[src/rtl/hog_axil_master_if.sv]
// AXI4-Lite bus bundle between the command-driven initiator and the accelerator GP slave port.
interface hog_axil_master_if #(
  parameter int unsigned ADDR_W = 5,
  parameter int unsigned DATA_W = 32
);
  logic [ADDR_W-1:0]   awaddr;
  logic [2:0]          awprot;
  logic                awvalid;
  logic                awready;
  logic [DATA_W-1:0]   wdata;
  logic [DATA_W/8-1:0] wstrb;
  logic                wvalid;
  logic                wready;
  logic [1:0]          bresp;
  logic                bvalid;
  logic                bready;
  logic [ADDR_W-1:0]   araddr;
  logic [2:0]          arprot;
  logic                arvalid;
  logic                arready;
  logic [DATA_W-1:0]   rdata;
  logic [1:0]          rresp;
  logic                rvalid;
  logic                rready;

  modport master (
    output awaddr, awprot, awvalid, wdata, wstrb, wvalid, bready,
           araddr, arprot, arvalid, rready,
    input  awready, wready, bresp, bvalid, arready, rdata, rresp, rvalid
  );

  modport slave (
    input  awaddr, awprot, awvalid, wdata, wstrb, wvalid, bready,
           araddr, arprot, arvalid, rready,
    output awready, wready, bresp, bvalid, arready, rdata, rresp, rvalid
  );
endinterface

[src/rtl/hog_axil_master.sv]
// Single-outstanding AXI4-Lite initiator: one command in, one AXI write/read out, one response back,
// plus a saturating count of non-OKAY responses.
module hog_axil_master #(
  parameter int unsigned C_S_AXI_GP_DATA_WIDTH = 32,
  parameter int unsigned C_S_AXI_GP_ADDR_WIDTH = 5
) (
  input  logic                             clk,
  input  logic                             rst,
  input  logic                             cmd_valid,
  output logic                             cmd_ready,
  input  logic                             cmd_write,
  input  logic [C_S_AXI_GP_ADDR_WIDTH-1:0] cmd_addr,
  input  logic [C_S_AXI_GP_DATA_WIDTH-1:0] cmd_wdata,
  output logic                             rsp_valid,
  input  logic                             rsp_ready,
  output logic                             rsp_write,
  output logic [C_S_AXI_GP_DATA_WIDTH-1:0] rsp_rdata,
  output logic [1:0]                       rsp_resp,
  output logic [15:0]                      err_count,
  hog_axil_master_if.master                m_axi
);
  localparam int unsigned AW = C_S_AXI_GP_ADDR_WIDTH;
  localparam int unsigned DW = C_S_AXI_GP_DATA_WIDTH;
  localparam logic [AW-1:0] ADDR_MASK = ~AW'(3);

  typedef enum logic [2:0] {IDLE, WR_REQ, WR_RESP, RD_REQ, RD_DATA, RSP} state_e;

  state_e        state_q, state_d;
  logic [AW-1:0] addr_q;
  logic [DW-1:0] wdata_q;
  logic [15:0]   err_q;
  logic          awvalid_q, wvalid_q, bready_q, arvalid_q, rready_q;
  logic          cmd_ready_d, awvalid_d, wvalid_d, bready_d, arvalid_d, rready_d, rsp_valid_d;
  logic          cmd_hs, aw_done, w_done, b_hs, ar_hs, r_hs, rsp_hs, resp_err;
  logic [1:0]    cap_resp;

  // A channel is done once its valid has dropped or is handshaking this cycle.
  assign cmd_hs   = cmd_valid && cmd_ready;
  assign aw_done  = !awvalid_q || m_axi.awready;
  assign w_done   = !wvalid_q || m_axi.wready;
  assign b_hs     = m_axi.bvalid && bready_q;
  assign ar_hs    = arvalid_q && m_axi.arready;
  assign r_hs     = m_axi.rvalid && rready_q;
  assign rsp_hs   = rsp_valid && rsp_ready;
  assign cap_resp = b_hs ? m_axi.bresp : m_axi.rresp;
  assign resp_err = (b_hs || r_hs) && (cap_resp != 2'b00);

  assign m_axi.awaddr  = addr_q;
  assign m_axi.araddr  = addr_q;
  assign m_axi.awprot  = 3'b000;
  assign m_axi.arprot  = 3'b000;
  assign m_axi.wdata   = wdata_q;
  assign m_axi.wstrb   = '1;
  assign m_axi.awvalid = awvalid_q;
  assign m_axi.wvalid  = wvalid_q;
  assign m_axi.bready  = bready_q;
  assign m_axi.arvalid = arvalid_q;
  assign m_axi.rready  = rready_q;
  assign err_count     = err_q;

  // State and handshake-control registers; async clear drops every valid/ready at once.
  always_ff @(posedge clk or negedge rst) begin
    if (!rst) begin
      state_q   <= IDLE;
      cmd_ready <= 1'b0;
      awvalid_q <= 1'b0;
      wvalid_q  <= 1'b0;
      bready_q  <= 1'b0;
      arvalid_q <= 1'b0;
      rready_q  <= 1'b0;
      rsp_valid <= 1'b0;
    end else begin
      state_q   <= state_d;
      cmd_ready <= cmd_ready_d;
      awvalid_q <= awvalid_d;
      wvalid_q  <= wvalid_d;
      bready_q  <= bready_d;
      arvalid_q <= arvalid_d;
      rready_q  <= rready_d;
      rsp_valid <= rsp_valid_d;
    end
  end

  always_comb begin
    state_d = state_q;
    unique case (state_q)
      IDLE:    if (cmd_hs) state_d = cmd_write ? WR_REQ : RD_REQ;
      WR_REQ:  if (aw_done && w_done) state_d = WR_RESP;
      WR_RESP: if (b_hs) state_d = RSP;
      RD_REQ:  if (ar_hs) state_d = RD_DATA;
      RD_DATA: if (r_hs) state_d = RSP;
      RSP:     if (rsp_hs) state_d = IDLE;
      default: state_d = IDLE;
    endcase
  end

  // Next values of the registered outputs, derived from where the FSM is heading.
  always_comb begin
    cmd_ready_d = (state_d == IDLE);
    awvalid_d   = 1'b0;
    wvalid_d    = 1'b0;
    bready_d    = (state_d == WR_RESP);
    arvalid_d   = (state_d == RD_REQ);
    rready_d    = (state_d == RD_DATA);
    rsp_valid_d = (state_d == RSP);
    if (state_q == IDLE && state_d == WR_REQ) begin
      awvalid_d = 1'b1;
      wvalid_d  = 1'b1;
    end else if (state_q == WR_REQ) begin
      awvalid_d = awvalid_q && !m_axi.awready;
      wvalid_d  = wvalid_q && !m_axi.wready;
    end
  end

  // Command latch, response capture and saturating error counter.
  always_ff @(posedge clk or negedge rst) begin
    if (!rst) begin
      addr_q    <= '0;
      wdata_q   <= '0;
      rsp_write <= 1'b0;
      rsp_rdata <= '0;
      rsp_resp  <= 2'b00;
      err_q     <= 16'h0000;
    end else begin
      if (cmd_hs) begin
        addr_q  <= cmd_addr & ADDR_MASK;
        wdata_q <= cmd_wdata;
      end
      if (b_hs) begin
        rsp_write <= 1'b1;
        rsp_rdata <= '0;
        rsp_resp  <= m_axi.bresp;
      end else if (r_hs) begin
        rsp_write <= 1'b0;
        rsp_rdata <= m_axi.rdata;
        rsp_resp  <= m_axi.rresp;
      end
      if (resp_err && err_q != 16'hFFFF) err_q <= err_q + 16'd1;
    end
  end
endmodule
[src/flat_wrapper.sv]
// flat-port wrapper written by rule: the top's interface ports become plain ports
module hog_axil_master_flat 
#(
  parameter int unsigned C_S_AXI_GP_DATA_WIDTH = 32,
  parameter int unsigned C_S_AXI_GP_ADDR_WIDTH = 5
)
  (clk, rst, cmd_valid, cmd_ready, cmd_write, cmd_addr, cmd_wdata, rsp_valid, rsp_ready, rsp_write, rsp_rdata, rsp_resp, err_count, m_axi_awaddr, m_axi_awprot, m_axi_awvalid, m_axi_wdata, m_axi_wstrb, m_axi_wvalid, m_axi_bready, m_axi_araddr, m_axi_arprot, m_axi_arvalid, m_axi_rready, m_axi_awready, m_axi_wready, m_axi_bresp, m_axi_bvalid, m_axi_arready, m_axi_rdata, m_axi_rresp, m_axi_rvalid);
  hog_axil_master_if m_axi_i ();
  input  logic clk;
  input  logic rst;
  input  logic cmd_valid;
  output logic cmd_ready;
  input  logic cmd_write;
  input  logic [C_S_AXI_GP_ADDR_WIDTH-1:0] cmd_addr;
  input  logic [C_S_AXI_GP_DATA_WIDTH-1:0] cmd_wdata;
  output logic rsp_valid;
  input  logic rsp_ready;
  output logic rsp_write;
  output logic [C_S_AXI_GP_DATA_WIDTH-1:0] rsp_rdata;
  output logic [1:0] rsp_resp;
  output logic [15:0] err_count;
  output wire logic [$bits(m_axi_i.awaddr)-1:0] m_axi_awaddr;
  output wire logic [$bits(m_axi_i.awprot)-1:0] m_axi_awprot;
  output wire logic [$bits(m_axi_i.awvalid)-1:0] m_axi_awvalid;
  output wire logic [$bits(m_axi_i.wdata)-1:0] m_axi_wdata;
  output wire logic [$bits(m_axi_i.wstrb)-1:0] m_axi_wstrb;
  output wire logic [$bits(m_axi_i.wvalid)-1:0] m_axi_wvalid;
  output wire logic [$bits(m_axi_i.bready)-1:0] m_axi_bready;
  output wire logic [$bits(m_axi_i.araddr)-1:0] m_axi_araddr;
  output wire logic [$bits(m_axi_i.arprot)-1:0] m_axi_arprot;
  output wire logic [$bits(m_axi_i.arvalid)-1:0] m_axi_arvalid;
  output wire logic [$bits(m_axi_i.rready)-1:0] m_axi_rready;
  input wire logic [$bits(m_axi_i.awready)-1:0] m_axi_awready;
  input wire logic [$bits(m_axi_i.wready)-1:0] m_axi_wready;
  input wire logic [$bits(m_axi_i.bresp)-1:0] m_axi_bresp;
  input wire logic [$bits(m_axi_i.bvalid)-1:0] m_axi_bvalid;
  input wire logic [$bits(m_axi_i.arready)-1:0] m_axi_arready;
  input wire logic [$bits(m_axi_i.rdata)-1:0] m_axi_rdata;
  input wire logic [$bits(m_axi_i.rresp)-1:0] m_axi_rresp;
  input wire logic [$bits(m_axi_i.rvalid)-1:0] m_axi_rvalid;
  assign m_axi_awaddr = m_axi_i.awaddr;
  assign m_axi_awprot = m_axi_i.awprot;
  assign m_axi_awvalid = m_axi_i.awvalid;
  assign m_axi_wdata = m_axi_i.wdata;
  assign m_axi_wstrb = m_axi_i.wstrb;
  assign m_axi_wvalid = m_axi_i.wvalid;
  assign m_axi_bready = m_axi_i.bready;
  assign m_axi_araddr = m_axi_i.araddr;
  assign m_axi_arprot = m_axi_i.arprot;
  assign m_axi_arvalid = m_axi_i.arvalid;
  assign m_axi_rready = m_axi_i.rready;
  assign m_axi_i.awready = m_axi_awready;
  assign m_axi_i.wready = m_axi_wready;
  assign m_axi_i.bresp = m_axi_bresp;
  assign m_axi_i.bvalid = m_axi_bvalid;
  assign m_axi_i.arready = m_axi_arready;
  assign m_axi_i.rdata = m_axi_rdata;
  assign m_axi_i.rresp = m_axi_rresp;
  assign m_axi_i.rvalid = m_axi_rvalid;
  hog_axil_master #(.C_S_AXI_GP_DATA_WIDTH(C_S_AXI_GP_DATA_WIDTH), .C_S_AXI_GP_ADDR_WIDTH(C_S_AXI_GP_ADDR_WIDTH)) u_core (.clk(clk), .rst(rst), .cmd_valid(cmd_valid), .cmd_ready(cmd_ready), .cmd_write(cmd_write), .cmd_addr(cmd_addr), .cmd_wdata(cmd_wdata), .rsp_valid(rsp_valid), .rsp_ready(rsp_ready), .rsp_write(rsp_write), .rsp_rdata(rsp_rdata), .rsp_resp(rsp_resp), .err_count(err_count), .m_axi(m_axi_i));
endmodule
[config.mk]
export PLATFORM = asap7
export DESIGN_NAME = hog_axil_master_flat
export DESIGN_NICKNAME = d
export VERILOG_FILES = /design/src/rtl/hog_axil_master_if.sv /design/src/rtl/hog_axil_master.sv /design/src/flat_wrapper.sv
export SDC_FILE = /design/constraint.sdc
export NUM_CORES = 1
export LEC_CHECK = 0
export BUFFER_PORTS_ARGS = -buffer_cell BUFx3_ASAP7_75t_R
export CAP_MARGIN = 20
export CORE_MARGIN = 1
export CORE_UTILIZATION = 51
export CORNER = BC
export CTS_CLUSTER_SIZE = 40
export DETAILED_ROUTE_END_ITERATION = 10
export PLACE_DENSITY = 0.79
export SYNTH_ARGS = -nofsm -noshare
export SYNTH_HDL_FRONTEND = slang
export SYNTH_SLANG_ARGS = --single-unit
export TNS_END_PERCENT = 50
[constraint.sdc]
# times in ps, capacitances in fF
create_clock -name clk -period 231 [get_ports clk]
set_clock_uncertainty 5 [all_clocks]
set_input_delay 34.65 -clock clk [delete_from_list [all_inputs] [get_ports clk]]
set_output_delay 34.65 -clock clk [all_outputs]
set_load 5 [all_outputs]
### After elaboration in Yosys (flattened, before gate mapping)

Cells that the tools add are included.

* register bits: 96
* output and inout bits: 110
* logic and storage cells: 67

* reductions and logical operators: 22
* equal/unequal tests: 11
* mux-type cells: 19
* add/sub/neg operators: 1

Operator list (number)
* 32-bit 2-to-1 mux: 2
* 3-bit 2-to-1 mux: 6
* 3-bit one-hot mux with 6 select lines: 1
* 16-bit by 1-bit adder with 16-bit output (second input constant): 1
* 16-bit inequality test (second input constant): 1
* 3-bit by 2-bit == test with 1-bit output (second input constant): 4
* 3-bit == test (second input constant): 4
* 1-bit logical AND: 11
* 2-bit 2-to-1 mux: 4
* 3-bit by 1-bit == test with 1-bit output (second input constant): 2
* 3-bit logical NOT: 2
* 1-bit 2-to-1 mux: 6
* 1-bit logical NOT: 4
* 2-bit nonzero test: 2
* 1-bit logical OR: 3

### Logic depth before layout (Yosys ltp)

Gate-level depths: netlist (run 1).

* depth in word-level cells: 8
* mapped depth: 6

### Least setup slack after synthesis (run 1)

OpenSTA, ideal clock, no wires.

* path kind: reg-to-reg
* start: reg u_core.bready_q (netlist: u_core.m_axi.bready)
* end: reg u_core.err_q[8] (netlist: u_core.err_count[8])
* path buffers: 1
* path slack: 30.5 ps
* clock period less this slack: 200.5 ps
* stages on the path, launching flop included: 7
* data arrival time: 180.1 ps
* cells stage by stage: DFFASRHQNx1 -> INVx1 -> AO32x1 -> OA211x2 -> BUFx6f -> AND3x2 -> XNOR2x1

* word-level cells in the longest chain between the ends: 5
* elaborated cells on any way between the ends: 6
* those cells by class: 1 x mux; 5 x reduce/logical

Ends and longest elaborated chain
* from (decl): RTL line hog_axil_master.sv:32 `logic awvalid_q, wvalid_q, bready_q, arvalid_q, rready_q;`
* from (signal assigned): RTL line hog_axil_master.sv:77 `bready_q <= bready_d;`
* 1-bit logical AND *: RTL line hog_axil_master.sv:41 `assign b_hs = m_axi.bvalid && bready_q;`
* 2-bit 2-to-1 mux: RTL line hog_axil_master.sv:45 `assign cap_resp = b_hs ? m_axi.bresp : m_axi.rresp;`
* 2-bit nonzero test: RTL line hog_axil_master.sv:46 `assign resp_err = (b_hs || r_hs) && (cap_resp != 2'b00);`
* 1-bit logical AND *: RTL line hog_axil_master.sv:46
* 1-bit logical AND *: RTL line hog_axil_master.sv:138 `if (resp_err && err_q != 16'hFFFF) err_q <= err_q + 16'd1;`
* to (signal assigned): RTL line hog_axil_master.sv:138
* to (decl): RTL line hog_axil_master.sv:31 `logic [15:0] err_q;`

Every way passes the cells marked *; elsewhere a longest branch is shown, timed or not.
A chain may end at the register's enable or synchronous reset.

### Final worst setup path (run 1)

* start: reg u_core.err_q[1] (netlist: u_core.err_count[1])
* end: reg u_core.err_q[5] (netlist: u_core.err_count[5])

* word-level cells in the longest chain between the ends: 2
* elaborated cells on any way between the ends: 3
* those cells by class: 1 x add/sub; 1 x eq/ne; 1 x reduce/logical

Ends and longest elaborated chain
* parallel branches: the longest is 2 deep, another holds 16-bit by 1-bit adder with 16-bit output

Several ways; the timed one is not identified.

==> summary.md, run 1 <==
| Metric | Value |
|---|---|
| Outcome | `finished clean` |
| Drt via density | `6.16` |
| FF+latch count, synth | `96` |
| Synth top area share | `54.7%` |
| Worst Path Required | `263 ps` |
| Min Tclk post-route | `220 ps` |
| DRC viols | `0` |
| Worst Hold Path EP | `u_core.m_axi.wdata[1]` |
| Io pins | `193` |
| WL M2 | `498 µm` |
| Yosys warns | `1` |
| Crit-path max FO | `14` |
| RR Startpoint | `u_core.err_count[1]` |
| Lkg Pwr | `47.7 nW` |
| Vias in the first global route | `5437` |
| M4 Wirelength | `163 µm` |
| Worst hold path depth | `3` |
| DRT Pass-1 Iters | `4` |
| GRT overflow | `0` |
| Die area | `180 µm²` |
| Area Growth Syn to Fin | `42.0%` |
| Clock tree buffer depth | `2` |
| Total global routing track utilization | `10.7%` |
| Initial core utilization | `51.5%` |
| Post_cts resized | `0` |
| Top cells by area, synth | `DFFASRHQNx1 (55%), AO21x1 (9.2%), INVx1 (7.0%)` |
| Clock root buffer | `BUFx4` |
| Hold Crit Start | `cmd_wdata[1]` |
| Via count | `5533` |
| Worst Tran Pin Value | `81.6 ps` |
| Depth of the most critical reg-to-reg path | `5` |
| Final hold violations | `0` |
| Power per standard cell area | `37900 mW/mm²` |
| Routed wire length | `1.59 mm` |
| Final Cycle Share | `95.4%` |
| DR WL M3 | `791 µm` |
| Starting DRT DRC Count | `125` |
| GPL Wtd Cong | `0.564` |
| Largest area contributor in the netlist | `DFFASRHQNx1` |
| Final setup fails | `0` |
| Highest clock rate | `4540 MHz` |
| Global-route wire length before repair | `2.50 mm` |
| Worst hold slack | `2.86 ps` |
| Reg2reg end | `u_core.err_count[5]` |
| Fin Setup TNS | `0 ps` |
| Clock-pin slew on the worst setup and hold paths | `19 ps` |
| Largest net degree at the start of global routing | `37` |
| Rel. slew slack | `74.5%` |
| Arr. time, crit path | `252 ps` |
| Register area share after synthesis | `54.7%` |
| CP Class | `reg -> reg` |
| Port bufs | `176` |
| Final HPWL DP | `1.13 mm` |
| Die width | `13.4 µm` |
| Num rows | `42` |
| Placeable core area | `129 µm²` |
| Worst skew pair latency | `48 ps` |
| Wirelength per Cell | `1.77 µm` |
| VDD IR max | `0.0123 V` |
| Post-synth cell types | `32` |
| Htree depth | `3` |
| Worst min path class | `in -> reg` |
| Max-slew violations | `0` |
| Most frequent cells in the layout | `BUFx3 (192), INVx1 (107), TIEHIx1 (100)` |
| # clock sinks | `96` |
| Syn avg cell area | `0.143 µm²` |
| CP startpoint kind | `register` |
| Die Ht | `13.4 µm` |
| Max-cap violation count | `0` |
| N_diodes | `0` |
| Nets@finish | `892` |
| Post-Synthesis Cells | `465` |
| Post-Synthesis Cell Area | `66.6 µm²` |
| RSZ-0062 raised after global routing | `no` |
| Post-route ant nets | `0` |
| CTS tree | `done` |
| TritonCTS Buffers | `9` |
| Ratio of cells with drive above 1 in the final layout | `42.3%` |
| Reg-to-reg setup timing slack | `11 ps` |
| CP Capture Type | `register` |
| Fill count | `686` |
| Most common cell after layout, fill and taps aside | `BUFx3` |
[registers in the layout (all words and copies together) (netlist names)]
| name | cells |
|---|---|
| u_core.rsp_rdata | 32 |
| u_core.state_q | 3 |
| u_core.err_count | 16 |
| u_core.rsp_write | 1 |
| u_core.rsp_valid | 1 |
| u_core.m_axi.wvalid | 1 |
| u_core.m_axi.bready | 1 |
| u_core.cmd_ready | 1 |
| u_core.rsp_resp | 2 |
| u_core.m_axi.awvalid | 1 |
| u_core.m_axi.rready | 1 |
| u_core.m_axi.arvalid | 1 |
| u_core.m_axi.araddr | 3 |
| u_core.m_axi.wdata | 32 |
[worst max path at each step]
stage / cells past startpoint / endpoint / from
after global routing: 5 / u_core.err_count[5] / u_core.err_count[1]
final: 5 / u_core.err_count[5] / u_core.err_count[1]
after CTS: 5 / u_core.err_count[5] / u_core.err_count[1]
after detailed placement: 5 / u_core.err_count[5] / u_core.err_count[1]
after global placement: 5 / u_core.err_count[5] / u_core.err_count[1]
after floorplan: 6 / u_core.err_count[8] / u_core.m_axi.bready
[critical path, stage by stage, from the launching register on]
cell,delay [ps]
DFFASRHQNx1,50
OR4x1,34
OR3x1,28
OA211x2,41
AND3x1,25
XNOR2x2,22
[synthesized netlist by cell type, drive strengths merged]
library cell / count
INV: 107
DFFASRHQN: 96
AO21: 70
AND3: 42
BUF: 42
OA211: 35
XNOR2: 10
NOR2: 9
NAND2: 8
AND2: 6
AOI21: 6
OR4: 5
OR3: 4
OR5: 4
AND4: 3
OA21: 3
OA22: 3
AND5: 2
AO222: 2
NAND3: 2
AO32: 1
AOI22: 1
NOR3: 1
OR2: 1
TIEHI: 1
TIELO: 1
[where the power goes]
part           leakage [nW]  switching (W)  internal [W]
Clock                  1.10       0.000191      0.000146
Sequential             10.8       0.000115       0.00100
Combinational          35.8        0.00118      0.000943
[repair_timing]
action                    CTS  global route
setup buffers               0             0
hold endpoints to repair   82            14
hold buffers               59            14
[cells by family (layout without fill, tap and decap cells)]
logic type	Yosys count	in the layout	share of synthesized area [%]
flops	96	96	54.7
xor+xnor	10	10	2.52
simple gates	87	87	12.5
other cells	2	110	0.131
buf+inv	149	390	11.7
compound gates	121	121	18.4
[through the flow]
stage	area, µm²	setup WS (ps)	total power (W)	cells	util [%]
floorplan	71.3	30.5	0.00260	573	-
global placement	87.7	17.3	0.00320	809	67.9
detailed placement	87.7	14.9	0.00322	809	67.9
CTS	93.5	13.1	0.00358	884	72.4
global route	94.5	5.35	0.00369	898	73.2
finish	94.5	10.6	0.00358	898	73.2
[final cells by class]
| class | count | area (µm²) | share of cell area, % |
|---|---|---|---|
| flip-flops and latches | 96 | 36.4 | 38.5 |
| repair buffers | 267 | 22.4 | 23.7 |
| multi-input cells | 218 | 22.3 | 23.6 |
| tie cells | 110 | 4.81 | 5.09 |
| inverters | 107 | 4.68 | 4.95 |
| well taps | 84 | 2.45 | 2.59 |
| clock buffers | 16 | 1.53 | 1.62 |
[metal layers]
layer,share of wire (%),track usage (%),vias up
M2,31,22.1,2880
M4,10,2.93,151
M5,8.7,6.57,0
M7,0,0,-
M6,0,0,0
M3,50,21.4,436
M1,-,-,2066
No activity file was read; power rests on OpenSTA's default activity.
==> run 2: changes to the inputs <==
--- a/config.mk
+++ b/config.mk
@@ -8,11 +8,11 @@
 export BUFFER_PORTS_ARGS = -buffer_cell BUFx3_ASAP7_75t_R
 export CAP_MARGIN = 20
 export CORE_MARGIN = 1
-export CORE_UTILIZATION = 51
+export CORE_UTILIZATION = 50
 export CORNER = BC
 export CTS_CLUSTER_SIZE = 40
 export DETAILED_ROUTE_END_ITERATION = 10
-export PLACE_DENSITY = 0.79
+export PLACE_DENSITY = 0.78
 export SYNTH_ARGS = -nofsm -noshare
 export SYNTH_HDL_FRONTEND = slang
 export SYNTH_SLANG_ARGS = --single-unit
==> run 2 against run 1 <==
Against the previous run: the flow now finishes with violations (negative hold slack); wire length is 1.4% higher; cell count is 0.11% lower; global-route usage is 0.20 points higher; fmax is 1.7% lower; power is 2.1% higher; critical path type is now reg -> out.
==> summary.md, run 2 (synthesis gave the netlist of run 1 again) <==
| Metric | Value |
|---|---|
| Global-route wire length before repair | `2.57 mm` |
| Worst Tran Pin Value | `113 ps` |
| Min Tclk post-route | `224 ps` |
| Lkg Pwr | `48.2 nW` |
| RR Startpoint | `u_core.err_count[1]` |
| Failing checks | `negative hold slack` |
| Die Ht | `13.5 µm` |
| Largest net degree at the start of global routing | `44` |
| Post-route ant nets | `0` |
| GRT overflow | `0` |
| Placeable core area | `130 µm²` |
| Clock root buffer | `BUFx4` |
| CP Class | `reg -> out` |
| Depth of the most critical reg-to-reg path | `5` |
| Area Growth Syn to Fin | `42.7%` |
| Power per standard cell area | `38500 mW/mm²` |
| Initial core utilization | `51.0%` |
| Arr. time, crit path | `185 ps` |
| Clock-pin slew on the worst setup and hold paths | `20 ps` |
| Final Power | `0.00366 W` |
| DRT Pass-1 Iters | `3` |
| Final cell count without fillers | `897` |
| Ratio of cells with drive above 1 in the final layout | `42.2%` |
| Io pins | `193` |
| Post-CTS setup buffers | `0` |
| DRC viols | `0` |
| # clock sinks | `96` |
| Worst min path class | `in -> async` |
| Die area | `183 µm²` |
| Final HPWL DP | `1.16 mm` |
| Num rows | `42` |
| Post-layout util | `72.8%` |
| Vias in the first global route | `5353` |
| Port bufs | `176` |
| Routed wire length | `1.62 mm` |
| Drt via density | `6.21` |
| N_diodes | `0` |
| Rel. slew slack | `64.7%` |
| VDD IR max | `0.0133 V` |
| GPL Wtd Cong | `0.554` |
| Most frequent cells in the layout | `BUFx3 (191), INVx1 (107), TIEHIx1 (100)` |
| Highest clock rate | `4460 MHz` |
| Max-slew violations | `0` |
| Total global routing track utilization | `10.9%` |
| Outcome | `finished with violations` |
| CP startpoint kind | `register` |
| CP Capture Type | `primary output` |
| TritonCTS Buffers | `9` |
| Worst hold slack | `-0.652 ps` |
| Final hold violations | `1` |
| Final Cycle Share | `97.1%` |
| Fin area | `95.0 µm²` |
| Starting DRT DRC Count | `150` |
| Max-cap violation count | `0` |
| Worst skew pair latency | `49 ps` |
| Placed Instance Area | `87.7 µm²` |
| Crit-path max FO | `32` |
| Fin Setup TNS | `0 ps` |
| Htree depth | `3` |
| Most common cell after layout, fill and taps aside | `BUFx3` |
| Setup crit start | `u_core.cmd_ready` |
| CTS tree | `done` |
| Wirelength per Cell | `1.80 µm` |
| RSZ-0062 raised after global routing | `no` |
| Worst Path Required | `191 ps` |
| Clock tree buffer depth | `2` |
| Die width | `13.5 µm` |
| Cells after DPL | `809` |
| Nets@finish | `891` |
| Final setup fails | `0` |
| Via count | `5572` |
## run 2: worst paths after layout
| kind | to | slack (ps) |
|---|---|---|
| setup / recovery | cmd_ready | 7 |
| hold / removal | u_core.m_axi.wdata[8] | -0.7 |
| setup reg to reg | u_core.err_count[5] | 11 |
| hold reg to reg | u_core.err_count[15] | 36 |
| max in group asynchronous | u_core.rsp_rdata[29] | 144 |
| min in group clk | u_core.m_axi.wdata[13] | 5 |
## run 2: area by class of cell
class / instances / area [µm²]
timing repair buffer: 266 / 22.4
sequential: 96 / 36.4
multi-input combinational: 218 / 22.3
inverter: 107 / 4.68
fill: 643 / 35.5
clock buffer: 15 / 1.92
clock inverter: 1 / 0.0729
tap: 84 / 2.45
tie: 110 / 4.81
## run 2: worst max-delay path, cell delays in order, from the launching register on
cell	delay, ps
DFFASRHQNx1	44
INVx1	25
BUFx4f	32
BUFx3	25
## run 2: per-layer routing
metal / vias up / track usage (%) / routed length [µm]
M7: - / 0 / 0
M6: 0 / 0 / 0
M5: 0 / 5.54 / 115
M4: 146 / 3.07 / 166
M3: 441 / 22.5 / 818
M2: 2919 / 22.8 / 515
M1: 2066 / - / -
## run 2: metrics by stage
| step | hold slack, ps | setup WS, ps |
|---|---|---|
| finish | -0.652 | 6.72 |
| global route | 2.27 | 2.72 |
| CTS | 0.0503 | 3.04 |
| detailed placement | 35.1 | 14.0 |
| global placement | 34.8 | 17.8 |
| floorplan | 12.7 | 30.5 |
## run 2: what timing repair did
item | in CTS | in global routing
setup endpoints to repair | 0 | 1
hold endpoints to repair | 99 | 3
hold buffers | 69 | 3
gates resized for setup | 0 | 1
## run 2: power breakdown
group	internal (W)	switching [W]	total [W]
clock network	0.000208	0.000202	0.000410
registers	0.00100	0.000114	0.00112
logic	0.000944	0.00119	0.00213
==> run 3: changes to the inputs <==
--- a/config.mk
+++ b/config.mk
@@ -8,11 +8,11 @@
 export BUFFER_PORTS_ARGS = -buffer_cell BUFx3_ASAP7_75t_R
 export CAP_MARGIN = 20
 export CORE_MARGIN = 1
-export CORE_UTILIZATION = 50
+export CORE_UTILIZATION = 46
 export CORNER = BC
 export CTS_CLUSTER_SIZE = 40
 export DETAILED_ROUTE_END_ITERATION = 10
-export PLACE_DENSITY = 0.78
+export PLACE_DENSITY = 0.72
 export SYNTH_ARGS = -nofsm -noshare
 export SYNTH_HDL_FRONTEND = slang
 export SYNTH_SLANG_ARGS = --single-unit
==> run 3 against run 2 <==
Against the previous run: the flow now finishes without violations; non-clock buffer count is 3 higher; worst setup slack hardly changed; clock power is 2% lower; worst hold slack better by 5.6 ps; wire length is 1.2% lower; cell area is 0.26% higher; global-route usage is 0.88 points lower; cell count is 0.78% higher; power is 0.23% lower; register-to-register slack worse by 4 ps; critical path depth is 2 higher; highest routed layer unchanged.
==> summary.md, run 3 (synthesis gave the netlist of run 1 again) <==
| Metric | Value |
|---|---|
| Area of the multi-input gates | `22.3 µm²` |
| Worst Tran Pin Value | `84.1 ps` |
| Num rows | `44` |
| Post-route ant nets | `0` |
| Port bufs | `176` |
| Max-slew violations | `0` |
| Drt via density | `6.22` |
| Htree depth | `3` |
| VDD IR max | `0.00805 V` |
| Nets@finish | `894` |
| Routed wire length | `1.60 mm` |
| Final Cycle Share | `97.1%` |
| Most common cell after layout, fill and taps aside | `BUFx3` |
| Dpl ws | `12.7 ps` |
| Starting DRT DRC Count | `144` |
| Clock root buffer | `BUFx4` |
| Reg area | `36.4 µm²` |
| Die area | `197 µm²` |
| Placed Instance Area | `87.8 µm²` |
| Final setup fails | `0` |
| Critical path capture point | `u_core.err_count[5]` |
| Arr. time, crit path | `254 ps` |
| Sw Ratio | `41.1%` |
| Crit path max-delay family | `simple AND/OR/NAND/NOR gates` |
| CP Depth | `5` |
| Outcome | `finished clean` |
| Ratio of cells with drive above 1 in the final layout | `42.4%` |
| Io pins | `193` |
| Total global routing track utilization | `10.0%` |
| DRC viols | `0` |
| Cell chain of the critical path | `OR4x1 -> OR3x1 -> OA211x2 -> AND3x1 -> XNOR2x2` |
| Final HPWL DP | `1.17 mm` |
| Die width | `14.0 µm` |
| Final hold violations | `0` |
| Post-CTS setup buffers | `0` |
| N_diodes | `0` |
| RSZ-0062 raised after global routing | `no` |
| CP Capture Type | `register` |
| Wirelength per Cell | `1.77 µm` |
| Global-route wire length before repair | `2.55 mm` |
| Reg-to-reg setup timing slack | `7 ps` |
| TritonCTS Buffers | `9` |
| Clock network power share | `11.0%` |
| Lkg Pwr | `48.3 nW` |
| Clock-pin slew on the worst setup and hold paths | `20 ps` |
| CP startpoint kind | `register` |
| RR Startpoint | `u_core.err_count[1]` |
| Int Power | `0.00215 W` |
| Sw Pwr | `0.00150 W` |
| GPL Wtd Cong | `0.579` |
| Highest clock rate | `4460 MHz` |
| CP Class | `reg -> reg` |
| Most frequent cells in the layout | `BUFx3 (193), INVx1 (107), TIEHIx1 (100)` |
| Fin Setup TNS | `0 ps` |
| DRT Pass-1 Iters | `4` |
| Die Ht | `14.0 µm` |
| Worst min path class | `in -> reg` |
| Fin area | `95.2 µm²` |
| Setup crit start | `u_core.err_count[1]` |
| Crit-path max FO | `14` |
| Rel. slew slack | `73.7%` |
| Comb pwr share | `58.4%` |
| Power per standard cell area | `38300 mW/mm²` |
| Slowest CP cell | `DFFASRHQNx1` |
| Worst path bufs/invs | `0` |
| Via count | `5622` |
| GRT overflow | `0` |
| Reg2reg end | `u_core.err_count[5]` |
| Register share of total power | `30.6%` |
| Largest net degree at the start of global routing | `37` |
| Worst skew pair latency | `48 ps` |
| Min Tclk post-route | `224 ps` |
| # clock sinks | `96` |
| Setup ws final | `6.73 ps` |
| Fill count | `745` |
| Clock tree buffer depth | `2` |
| Depth of the most critical reg-to-reg path | `5` |
| Placeable core area | `142 µm²` |
| Vias in the first global route | `5494` |
| Area Growth Syn to Fin | `43.0%` |
| Max-cap violation count | `0` |
| Worst Path Required | `261 ps` |
| CTS tree | `done` |
| Post-layout util | `66.9%` |
| Initial core utilization | `46.7%` |
| Max incr delay on CP | `51 ps` |
## run 3: cell types whose count changed in the layout (fill, tap and decap cells not counted)
cell    previous run  this run
BUFx6f             2         1
BUFx3            191       193
BUFx8              4         2
BUFx2             73        76
BUFx12             1         2
## run 3: how the worst min path moves through the flow
stage / start / endpoint / slack [ps] / cells after the start
final: cmd_wdata[13] / u_core.m_axi.wdata[13] / 5 / 3
after floorplan: rst / u_core.cmd_ready / 13 / 0
after global routing: cmd_addr[2] / u_core.m_axi.araddr[2] / 2 / 3
after detailed placement: u_core.err_count[15] / u_core.err_count[15] / 34 / 1
after global placement: u_core.err_count[15] / u_core.err_count[15] / 35 / 1
after CTS: cmd_wdata[27] / u_core.m_axi.wdata[27] / 0.03 / 3
## run 3: cell type report
class                           count  area share, %
Multi-Input combinational cell    218           23.4
Timing Repair Buffer              269           23.7
Sequential cell                    96           38.2
Tap cell                           88           2.70
Inverter                          107           4.92
Clock buffer                       15           1.98
Clock inverter                      1         0.0766
Tie cell                          110           5.05
## run 3: metal layers
metal  track usage, %  wire [µm]
M2               20.6        518
M3               20.0        785
M4               2.72        153
M5               6.15        139
M6                  0          0
M7                  0          0
## run 3: power by group through the flow
stage / Combinational [W] / Sequential (W) / Clock (W)
after detailed placement: 0.00209 / 0.00114 / 0
after global placement: 0.00207 / 0.00113 / 0
after floorplan: 0.00147 / 0.00114 / 0
final: 0.00213 / 0.00112 / 0.000403
after CTS: 0.00213 / 0.00112 / 0.000407
after global routing: 0.00220 / 0.00113 / 0.000424
## run 3: stage by stage
| stage | std cells | hold slack (ps) | power (W) |
|---|---|---|---|
| floorplan | 573 | 12.7 | 0.00260 |
| global placement | 814 | 34.9 | 0.00321 |
| detailed placement | 814 | 34.5 | 0.00323 |
| CTS | 901 | 0.0339 | 0.00366 |
| global route | 904 | 1.95 | 0.00376 |
| finish | 904 | 4.96 | 0.00365 |
## run 3: timing repair
action	4_1_cts	5_1_grt
endpoints found under the hold margin	99	3
setup endpoints to repair	0	2
resized for setup	0	2
hold buffers	71	3
## run 3: worst reg2reg max path: cells and delay by family, from the launching register on
| kind | cells | stage delay [ps] |
|---|---|---|
| DFF | 1 | 51 |
| xor gates and xnor gates | 1 | 22 |
| AOI/OAI and AO/OA | 1 | 43 |
| and+or+nand+nor | 3 | 91 |
